[src/rtl/fetch_packer.sv]
// fetch_packer: producer side of the instruction-queue fill interface.
// Takes one fetched line of TABLESIZE words, tags each word with its PC and
// emits it as aligned {PC, instr} tables cut to the room the queue reports.
// A redirect (i_flush) replaces everything with a flush token (cut 0xFF).
// Optional: define FETCH_PACKER_NOPPAD_EN to pad unused entries with a nop
// (64'h13) instead of zero; the flush token table stays all-zero.
module fetch_packer #(
    parameter int TABLESIZE = 10,
    parameter int ENTRYW    = 64
) (
    input  logic                          clk,
    input  logic                          rst,
    input  logic                          i_lineValid,
    output logic                          o_lineReady,
    input  logic [32*TABLESIZE-1:0]       i_lineData,
    input  logic [31:0]                   i_linePC,
    input  logic [3:0]                    i_startOffset,
    input  logic                          i_flush,
    input  logic [7:0]                    i_room,
    output logic                          o_tableValid,
    input  logic                          i_tableReady,
    output logic [ENTRYW*TABLESIZE-1:0]   o_alignedInstructionTable,
    output logic [7:0]                    o_cutPostion_8
);

`ifdef FETCH_PACKER_NOPPAD_EN
    localparam logic [ENTRYW-1:0] PAD = ENTRYW'(64'h0000_0000_0000_0013);
`else
    localparam logic [ENTRYW-1:0] PAD = '0;
`endif
    localparam logic [7:0] TS = 8'(TABLESIZE);

    typedef enum logic [1:0] {IDLE, EMIT, FLUSH} state_t;

    state_t                        state, state_nxt;
    logic [32*TABLESIZE-1:0]       line_data;
    logic [31:0]                   line_pc;
    logic [7:0]                    cursor;
    logic [7:0]                    cursor_after;
    logic [7:0]                    room_c;
    logic [7:0]                    remain;
    logic [7:0]                    n_load;
    logic                          hs;
    logic                          load;
    logic [ENTRYW*TABLESIZE-1:0]   chunk;

    assign hs     = o_tableValid & i_tableReady;
    assign room_c = (i_room > TS) ? TS : i_room;

    // Chunk bookkeeping: cursor advances past the chunk consumed this edge,
    // and the next chunk is sized from that advanced cursor.
    always_comb begin
        cursor_after = cursor;
        if (state == EMIT && hs)
            cursor_after = cursor + o_cutPostion_8 + 8'd1;
        remain = TS - cursor_after;
        n_load = (remain < room_c) ? remain : room_c;
        load   = (state == EMIT) && (!o_tableValid || hs) &&
                 (cursor_after < TS) && (room_c != 8'd0);
    end

    // Build the candidate aligned table from the latched line.
    always_comb begin
        logic [31:0] idx;
        chunk = '0;
        idx   = '0;
        for (int unsigned j = 0; j < TABLESIZE; j++) begin
            idx = 32'(cursor_after) + j;
            if (j < 32'(n_load))
                chunk[ENTRYW*j +: ENTRYW] = ENTRYW'({line_pc + (idx << 2), line_data[idx*32 +: 32]});
            else
                chunk[ENTRYW*j +: ENTRYW] = PAD;
        end
    end

    // State register.
    always_ff @(posedge clk or negedge rst) begin
        if (!rst) state <= IDLE;
        else      state <= state_nxt;
    end

    // Next-state logic; flush outranks everything except a pending token.
    always_comb begin
        state_nxt = state;
        unique case (state)
            IDLE:  if (i_flush) state_nxt = FLUSH;
                   else if (i_lineValid) state_nxt = EMIT;
            EMIT:  if (i_flush) state_nxt = FLUSH;
                   else if (cursor_after >= TS) state_nxt = IDLE;
            FLUSH: if (hs) state_nxt = IDLE;
            default: state_nxt = IDLE;
        endcase
    end

    // Output logic: line handshake readiness.
    always_comb begin
        o_lineReady = (state == IDLE) && !i_flush;
    end

    // Datapath: line latch, cursor and the registered table/cut/valid.
    always_ff @(posedge clk or negedge rst) begin
        if (!rst) begin
            line_data                 <= '0;
            line_pc                   <= '0;
            cursor                    <= '0;
            o_tableValid              <= 1'b0;
            o_alignedInstructionTable <= '0;
            o_cutPostion_8            <= 8'hFF;
        end else begin
            unique case (state)
                IDLE: begin
                    if (i_flush) begin
                        o_alignedInstructionTable <= '0;
                        o_cutPostion_8            <= 8'hFF;
                        o_tableValid              <= 1'b1;
                    end else if (i_lineValid) begin
                        line_data <= i_lineData;
                        line_pc   <= i_linePC;
                        cursor    <= {4'b0, i_startOffset};
                    end
                end
                EMIT: begin
                    if (i_flush) begin
                        o_alignedInstructionTable <= '0;
                        o_cutPostion_8            <= 8'hFF;
                        o_tableValid              <= 1'b1;
                    end else begin
                        cursor <= cursor_after;
                        if (load) begin
                            o_alignedInstructionTable <= chunk;
                            o_cutPostion_8            <= n_load - 8'd1;
                            o_tableValid              <= 1'b1;
                        end else if (hs) begin
                            o_tableValid <= 1'b0;
                        end
                    end
                end
                FLUSH: begin
                    // Re-asserted flush keeps the single pending token.
                    if (hs) o_tableValid <= 1'b0;
                end
                default: o_tableValid <= 1'b0;
            endcase
        end
    end

endmodule

[config.mk]
export PLATFORM = ihp-sg13g2
export DESIGN_NAME = fetch_packer
export DESIGN_NICKNAME = d
export VERILOG_FILES = /design/src/rtl/fetch_packer.sv
export SDC_FILE = /design/constraint.sdc
export NUM_CORES = 2
export LEC_CHECK = 0
export ABC_AREA = 1
export BUFFER_PORTS_ARGS = -buffer_cell sg13g2_buf_2
export CELL_PAD_IN_SITES_DETAIL_PLACEMENT = 0
export CELL_PAD_IN_SITES_GLOBAL_PLACEMENT = 1
export CORE_UTILIZATION = 30
export DETAILED_ROUTE_END_ITERATION = 7
export HOLD_SLACK_MARGIN = 0.06
export PLACE_DENSITY = 0.64
export SLEW_MARGIN = 0
export SYNTH_ARGS = -nofsm -noshare
export SYNTH_HDL_FRONTEND = slang
export SYNTH_SLANG_ARGS = --single-unit
[constraint.sdc]
create_clock -name clk -period 3.8 [get_ports clk]
set_input_delay 0.57 -clock clk [delete_from_list [all_inputs] [get_ports clk]]
set_output_delay 0.57 -clock clk [all_outputs]
set_load 0.01 [all_outputs]
[ihp-sg13g2_excerpts/config.mk]
# Excerpt of ihp-sg13g2/config.mk
# A value set with ?= is a default, which the design's own settings replace.
export DONT_USE_CELLS += \
sg13g2_lgcp_1 \
sg13g2_sighold \
sg13g2_slgcp_1 \
sg13g2_dfrbp_2
export CORE_MARGIN ?= 17.5
export PLACE_DENSITY ?= 0.65
export MIN_ROUTING_LAYER    ?= Metal2
export MAX_ROUTING_LAYER    ?= Metal5
[ihp-sg13g2_excerpts/tech.lef]
# Excerpt of ihp-sg13g2/lef/sg13g2_tech.lef
LAYER Metal1
  TYPE ROUTING ;
  DIRECTION HORIZONTAL ;
  PITCH 0.42 ;
  WIDTH 0.16 ;
END Metal1
LAYER Metal2
  TYPE ROUTING ;
  DIRECTION VERTICAL ;
  PITCH 0.48 ;
  WIDTH 0.20 ;
END Metal2
LAYER Metal3
  TYPE ROUTING ;
  DIRECTION HORIZONTAL ;
  PITCH 0.42 ;
  WIDTH 0.20 ;
END Metal3
LAYER Metal4
  TYPE ROUTING ;
  DIRECTION VERTICAL ;
  PITCH 0.48 ;
  WIDTH 0.20 ;
END Metal4
LAYER Metal5
  TYPE ROUTING ;
  DIRECTION HORIZONTAL ;
  PITCH 0.42 ;
  WIDTH 0.20 ;
END Metal5
# Excerpt of ihp-sg13g2/lef/sg13g2_stdcell.lef
SITE CoreSite
  CLASS CORE ;
  SIZE 0.48 BY 3.78 ;
END CoreSite
[ihp-sg13g2_excerpts/setRC.tcl]
# Excerpt of ihp-sg13g2/setRC.tcl
# kohm/um and pF/um, for estimates until the routed wires are extracted.
set_layer_rc -layer Metal2 -resistance 2.53519E-03 -capacitance 1.69121E-04
set_layer_rc -layer Metal3 -resistance 1.54329E-03 -capacitance 1.82832E-04
set_layer_rc -layer Metal4 -resistance 6.31424E-04 -capacitance 1.66454E-04
set_layer_rc -layer Metal5 -resistance 6.84051E-04 -capacitance 8.57431E-05
set_wire_rc -signal -resistance 2.07259E-03 -capacitance 1.73072E-04
set_wire_rc -clock -resistance 2.48603E-03 -capacitance 1.44812E-04
[ihp-sg13g2_excerpts/cells.lib]
/* Parts of the Liberty data used for synthesis and timing (excerpt, values as in the source). It
   holds, for a selection of cell families, the type with the most instances after synthesis. It
   also covers part of the worst setup path after synthesis. Delay tables are given for some arcs of
   that path. Other cells, attributes and tables are omitted. */
/* ihp-sg13g2/lib/sg13g2_stdcell_typ_1p20V_25C.lib */
library (sg13g2_stdcell_typ_1p20V_25C) {
  delay_model : table_lookup;
  capacitive_load_unit (1,pf);
  leakage_power_unit : "1pW";
  time_unit : "1ns";
  voltage_unit : "1V";
  nom_temperature : 25;
  nom_voltage : 1.2;
  operating_conditions (sg13g2_stdcell_typ_1p20V_25C) {
    process : 1;
    temperature : 25;
    voltage : 1.2;
  }
  lu_table_template (TIMING_DELAY_7x7ds1) {
    variable_1 : input_net_transition;
    variable_2 : total_output_net_capacitance;
  }
  cell (sg13g2_dfrbpq_1) {
    area : 48.9888;
    cell_leakage_power : 510.516;
    pin (Q) {
      direction : "output";
      function : "IQ";
    }
    pin (CLK) {
      direction : "input";
      capacitance : 0.00276968;
      rise_capacitance : 0.00296935;
      fall_capacitance : 0.00253673;
    }
    pin (D) {
      direction : "input";
      capacitance : 0.00141962;
      rise_capacitance : 0.00140953;
      fall_capacitance : 0.00142972;
    }
    pin (RESET_B) {
      direction : "input";
      capacitance : 0.00508666;
      rise_capacitance : 0.00509659;
      fall_capacitance : 0.00507838;
    }
    ff (IQ,IQN) {
      clear : "RESET_B'";
      clocked_on : "CLK";
      next_state : "D";
    }
  }
  cell (sg13g2_inv_1) {
    area : 5.4432;
    cell_leakage_power : 63.0032;
    pin (Y) {
      direction : "output";
      function : "!(A)";
    }
    pin (A) {
      direction : "input";
      capacitance : 0.00286745;
      rise_capacitance : 0.0029192;
      fall_capacitance : 0.00281571;
    }
  }
  cell (sg13g2_nand2_1) {
    area : 7.2576;
    cell_leakage_power : 81.2456;
    pin (Y) {
      direction : "output";
      function : "!(A*B)";
    }
    pin (A) {
      direction : "input";
      capacitance : 0.00288593;
      rise_capacitance : 0.00292764;
      fall_capacitance : 0.00284422;
    }
    pin (B) {
      direction : "input";
      capacitance : 0.00297812;
      rise_capacitance : 0.00309603;
      fall_capacitance : 0.0028602;
    }
  }
  cell (sg13g2_nand2_2) {
    area : 10.8864;
    pin (Y) {
      direction : "output";
      function : "!(A*B)";
      timing () {
        related_pin : "B";
        timing_sense : negative_unate;
        timing_type : combinational;
        cell_rise (TIMING_DELAY_7x7ds1) {
          index_1 ("0.0186, 0.0966, 0.174, 0.3294, 0.6408, 1.263, 2.5074");
          index_2 ("0.001, 0.0468, 0.078, 0.1296, 0.216, 0.36, 0.6");
          values ( \
            "0.0246127, 0.0903247, 0.133784, 0.205462, 0.325464, 0.525477, 0.858124", \
            "0.0487727, 0.133504, 0.17829, 0.250165, 0.370137, 0.570481, 0.902809", \
            "0.0611994, 0.168046, 0.21761, 0.292105, 0.412426, 0.612261, 0.945095", \
            "0.0776601, 0.22231, 0.28416, 0.370306, 0.49817, 0.700453, 1.03333", \
            "0.0970966, 0.301209, 0.384331, 0.496352, 0.649772, 0.871069, 1.21215", \
            "0.117837, 0.402762, 0.52099, 0.672913, 0.87744, 1.15228, 1.53852", \
            "0.135257, 0.528177, 0.697817, 0.918504, 1.20165, 1.57283, 2.06489" \
          );
        }
      }
    }
    pin (A) {
      direction : "input";
      capacitance : 0.00559162;
      rise_capacitance : 0.00568422;
      fall_capacitance : 0.00549903;
    }
    pin (B) {
      direction : "input";
      capacitance : 0.00571313;
      rise_capacitance : 0.00595231;
      fall_capacitance : 0.00547395;
    }
  }
  cell (sg13g2_nor2_2) {
    area : 10.8864;
    pin (Y) {
      direction : "output";
      function : "!(A+B)";
      timing () {
        related_pin : "B";
        timing_sense : negative_unate;
        timing_type : combinational;
        cell_rise (TIMING_DELAY_7x7ds1) {
          index_1 ("0.0186, 0.0966, 0.174, 0.3294, 0.6408, 1.263, 2.5074");
          index_2 ("0.001, 0.0234, 0.039, 0.0648, 0.108, 0.18, 0.3");
          values ( \
            "0.0310609, 0.0993172, 0.144975, 0.219761, 0.344584, 0.552478, 0.899323", \
            "0.0515849, 0.133242, 0.179925, 0.255235, 0.380412, 0.588677, 0.935714", \
            "0.062146, 0.161613, 0.212425, 0.289809, 0.415365, 0.623506, 0.970105", \
            "0.0767924, 0.204997, 0.266687, 0.354271, 0.486423, 0.696637, 1.04305", \
            "0.0960221, 0.26652, 0.346924, 0.456857, 0.612191, 0.839146, 1.19266", \
            "0.121341, 0.34647, 0.454533, 0.599503, 0.797765, 1.07213, 1.46405", \
            "0.153764, 0.45101, 0.594452, 0.790402, 1.05603, 1.41106, 1.90204" \
          );
        }
      }
    }
    pin (A) {
      direction : "input";
      capacitance : 0.00580332;
      rise_capacitance : 0.0057576;
      fall_capacitance : 0.00584904;
    }
    pin (B) {
      direction : "input";
      capacitance : 0.00560432;
      rise_capacitance : 0.00575112;
      fall_capacitance : 0.00545751;
    }
  }
  cell (sg13g2_o21ai_1) {
    area : 9.072;
    cell_leakage_power : 126.64;
    pin (Y) {
      direction : "output";
      function : "!((A1+A2)*B1)";
    }
    pin (A1) {
      direction : "input";
      capacitance : 0.00337155;
      rise_capacitance : 0.00346418;
      fall_capacitance : 0.00327892;
    }
    pin (A2) {
      direction : "input";
      capacitance : 0.0033406;
      rise_capacitance : 0.00352754;
      fall_capacitance : 0.00315366;
    }
    pin (B1) {
      direction : "input";
      capacitance : 0.00320963;
      rise_capacitance : 0.00329962;
      fall_capacitance : 0.00311964;
    }
  }
}
---- The excerpt's cells in the synthesized netlist ----
instances and area
  cell              number  total area (µm²)
  nand2_1           1386    10059.0
  dfrbpq_1          1008    49380.7
  o21ai_1           986     8945.0
  inv_1             625     3402.0
  nand2_2           56      609.6
  nor2_2            33      359.3
  other types (27)  2760    26709.4
  all cells         6854    99465.0

---- Cell delays on the worst setup path before layout ----
Ideal clock, no wire load.
start of the path
  kind .................................... input-to-reg
  arrival at the input port ............... 0.5700 ns
arc by arc
  cell            arc      edges         slew at the input (ns)  load (pF)  arc delay (ns)  arrival at the output (ns)
  nand2_1         A to Y   rise to fall  0.0000                  0.0087     0.0555          0.6255
  nor2_2          A to Y   fall to rise  0.0656                  0.0231     0.1236          0.7491
  buf_8           A to X   rise to rise  0.1137                  0.0307     0.1110          0.8601
  nand3_1         A to Y   rise to fall  0.0329                  0.0055     0.0762          0.9363
  nand2_2         B to Y   fall to rise  0.0715                  0.0087     0.0542          0.9906
  buf_8           A to X   rise to rise  0.0409                  0.0465     0.0845          1.0751
  inv_8           A to Y   rise to fall  0.0372                  0.0165     0.0248          1.1000
  nand2_2         B to Y   fall to rise  0.0159                  0.0087     0.0347          1.1347
  buf_8           A to X   rise to rise  0.0304                  0.0296     0.0728          1.2074
  nand2_2         B to Y   rise to fall  0.0287                  0.0190     0.0765          1.2839
  nand2_2         B to Y   fall to rise  0.0693                  0.0122     0.0595          1.3434
  nand3_1         B to Y   rise to fall  0.0471                  0.0077     0.1044          1.4479
  [4 not listed]  n/a      n/a           n/a                     n/a        n/a             n/a
  nand2_2         A to Y   rise to fall  0.0492                  0.0084     0.0536          1.8350
  buf_8           A to X   fall to fall  0.0510                  0.0240     0.0866          1.9216
  o21ai_1         A2 to Y  fall to rise  0.0256                  0.0204     0.1981          2.1197
  nor2_1          B to Y   rise to fall  0.2330                  0.0036     0.0729          2.1926
  buf_4           A to X   fall to fall  0.0542                  0.0373     0.1049          2.2975
  nand2_2         A to Y   fall to rise  0.0437                  0.0119     0.0440          2.3415
  nand2_2         B to Y   rise to fall  0.0426                  0.0084     0.0577          2.3992
  buf_8           A to X   fall to fall  0.0506                  0.0209     0.0853          2.4845
  nor2_2          B to Y   fall to rise  0.0245                  0.0231     0.1008          2.5853
  buf_8           A to X   rise to rise  0.1128                  0.0310     0.1108          2.6962
  nand2_1         B to Y   rise to fall  0.0330                  0.0032     0.0488          2.7450
  o21ai_1         A2 to Y  fall to rise  0.0371                  0.0014     0.0684          2.8133
at the end point
  arrival time ............................ 2.8133 ns
  required time ........................... 3.6732 ns
  slack ................................... 0.8599 ns

==> impl_metrics.ini <==
[floorplan]
start_util = 0.303
rows = 151
nWellTaps = 0
ios = 1019
die_area_sq_um = 373000
die_x_microns = 611
core_region_area_sq_um = 328000
fp.dieH_microns = 611

[timing]
finalWorstSetupSlack_ns = 0.310
relSlewSlack = 0.614
hold_viol_final = 0
finalCritPeriodShare = 0.919
period_minus_slack_ns = 3.49
rsz0062_at_grt = no
drv_fanout = 1
tightest_slew_ns = 0.969
whs_ns = 0.285
fmax_ghz = 0.287
finClkSkew_ns = 0.0302
timing.setup.tns_ns = 0
setup_viol = 0
finalMaxSlewViolations = 0

[synthesis]
synth_nets = 7223
ys_top_cells_by_area = dfrbpq_1 (50%), nand2_1 (10%), o21ai_1 (9.0%)
ys_types = 33
syn_avg_cell_area_sq_um = 14.5
yosys_warnings = 1
synth_area_leader_cell = dfrbpq_1
synth.most_common_cell = nand2_1
ys_seq_area_frac = 0.496
synthFlopType = dfrbpq_1
synth_top_area_share = 0.496
ys_ff_latch = 1008
synth_area_sq_um = 99500
syn_inst = 6854
ys_top_cells_by_count = nand2_1 (1,386), dfrbpq_1 (1,008), o21ai_1 (986), inv_1 (625), nor2_1 (590)

[global_routing]
groute.usage.overall = 0.150
grt_pass1_wl_microns = 585000
grt-ovfl-total = 0
grt_pass1_vias = 56700
grt_antenna_before_repair = 3
grt_max_degree = 17

[pwr]
comb_power_share = 0.416
clockPowerShare = 0.207
p_sw_uw = 20500
p_int_uw = 29600
p_leak_uw = 13.6
power_density_nw_per_um2 = 419
max-vdd-ir-drop_uv = 16300
swShare = 0.409
p_seq_frac = 0.377

[critical_path]
critPathSlowestCell = nor2_1
critPathRequiredTime_ns = 4.12
crit_type = flip-flop to flip-flop
startpoint_type = flip-flop
cp.arrival_ns = 3.81
cp-end-kind = flip-flop
cp_common_cell = nand2_1
crit_buf_inv = 4
worstPathMaxFanout = 7
critPathTopFamily = simple AND/OR/NAND/NOR gates
worst_path_largest_cell_delay_ns = 0.29

[drt]
viasPerCell = 6.85
vias = 58400
wl_per_cell_microns = 53.3
route.detailed.drc = 0
drtIter0Drc = 6131
drt-pass1-iter-count = 6
ant_nets = 0
finalWirelength_microns = 453000

[layout]
final_util = 0.364
drive_gt1_frac = 0.169
diodes = 0
area_growth_pct = 20.2
final_nets = 8884

[outcome]
status = finished with violations
violations = fanout limit

[clocking]
path_clk_slew_ns = 0.03
cts_buffer_depth = 4
cts_hold_buf = 0
clock_latency_ns = 0.46
htree_levels = 5
cts_buffers = 175
clockRootBuffer = buf_16
cts.sink_count = 1008
cts_tree = built

[place]
dp_hpwl_microns = 391000
place_ws_ns = -0.103
gp_congestion = 0.655
port_buffers = 1018

[worst_hold_path]
hold_path_class = flip-flop to flip-flop

[run]
maxCapViolations = 0
timing repair:
item / 4_1_cts / 5_1_grt
setup buffers: 0 / 5
setup endpoints to repair: 0 / 53
gates resized for setup: 0 / 2
layout make-up:
| cell class | count | area (sq um) |
|---|---|---|
| timing repair buffer | 2087 | 17500 |
| fill | 21700 | 209000 |
| clock buffer | 177 | 8030 |
| inverter | 657 | 3720 |
| multi-input combinational | 4586 | 40900 |
| sequential | 1008 | 49400 |
final timing paths:
kind / start / end / slack, ns / cells after the start
max reg2reg: state[1] / o_alignedInstructionTable[180] / 0.31 / 25
max in group asynchronous: rst / line_data[213] / 2.04 / 6
min in group asynchronous: rst / o_alignedInstructionTable[196] / 0.41 / 1
min reg2reg: o_alignedInstructionTable[279] / o_alignedInstructionTable[279] / 0.29 / 2
max: state[1] / o_alignedInstructionTable[180] / 0.31 / 25
min: o_alignedInstructionTable[279] / o_alignedInstructionTable[279] / 0.29 / 2
registers in the layout (all words and copies together) (netlist names):
name and count:
o_tableValid 1, line_data 320, line_pc 32, o_cutPostion_8 5, state 2, o_alignedInstructionTable 640
cursor 8
layer usage:
layer   up-vias  wire length (microns)  share of wire  global-route usage
Metal1    26700                      -              -                   -
Metal5        -                   4850          0.011             0.00294
Metal3     3347                 207000           0.46               0.251
Metal4      306                  37000          0.082              0.0174
Metal2    28000                 205000           0.45               0.338
through the flow:
stage | power (uW) | cell area (sq um) | cells
global placement | 38900 | 111000 | 8332
detailed placement | 38900 | 111000 | 8333
floorplan | 28400 | 99500 | 6854
finish | 50100 | 120000 | 8515
CTS | 49200 | 120000 | 8510
global route | 51700 | 120000 | 8515
kinds of logic (layout without fill, tap and decap cells):
| family | count (synthesis) | count (layout) | synth area share |
|---|---|---|---|
| xor+xnor | 144 | 144 | 0.0210 |
| compound gates | 1771 | 1771 | 0.174 |
| flops | 1008 | 1008 | 0.496 |
| mux | 74 | 74 | 0.0135 |
| buf+inv | 1260 | 2921 | 0.0921 |
| simple gates | 2597 | 2597 | 0.203 |
power groups by stage:
stage	clock network, uW	registers (uW)	logic [uW]
floorplan	0	18200	10200
global placement	0	19000	19900
detailed placement	0	19000	19900
CTS	10300	18900	20000
global route	10800	19000	21900
finish	10400	18900	20800
tightest hold or removal path: stages, from the launching register on:
cell      delay [ns]
dfrbpq_1        0.17
nand2_1         0.04
o21ai_1         0.04
placed cells by master (no fill, tap or decap), types with 55 or more instances in the layout:
master and count:
nand3_1 306, a221oi_1 132, inv_1 625, nand2_1 1386
a21oi_1 437, a22oi_1 155, o21ai_1 986, buf_1 957
nand2b_1 55, xnor2_1 121, mux2_1 74, nand2_2 56
nor3_1 116, a21o_1 55, nor2_1 588, buf_2 1097
dfrbpq_1 1008, buf_16 177
Note: power is estimated with default switching activity, not from simulation.
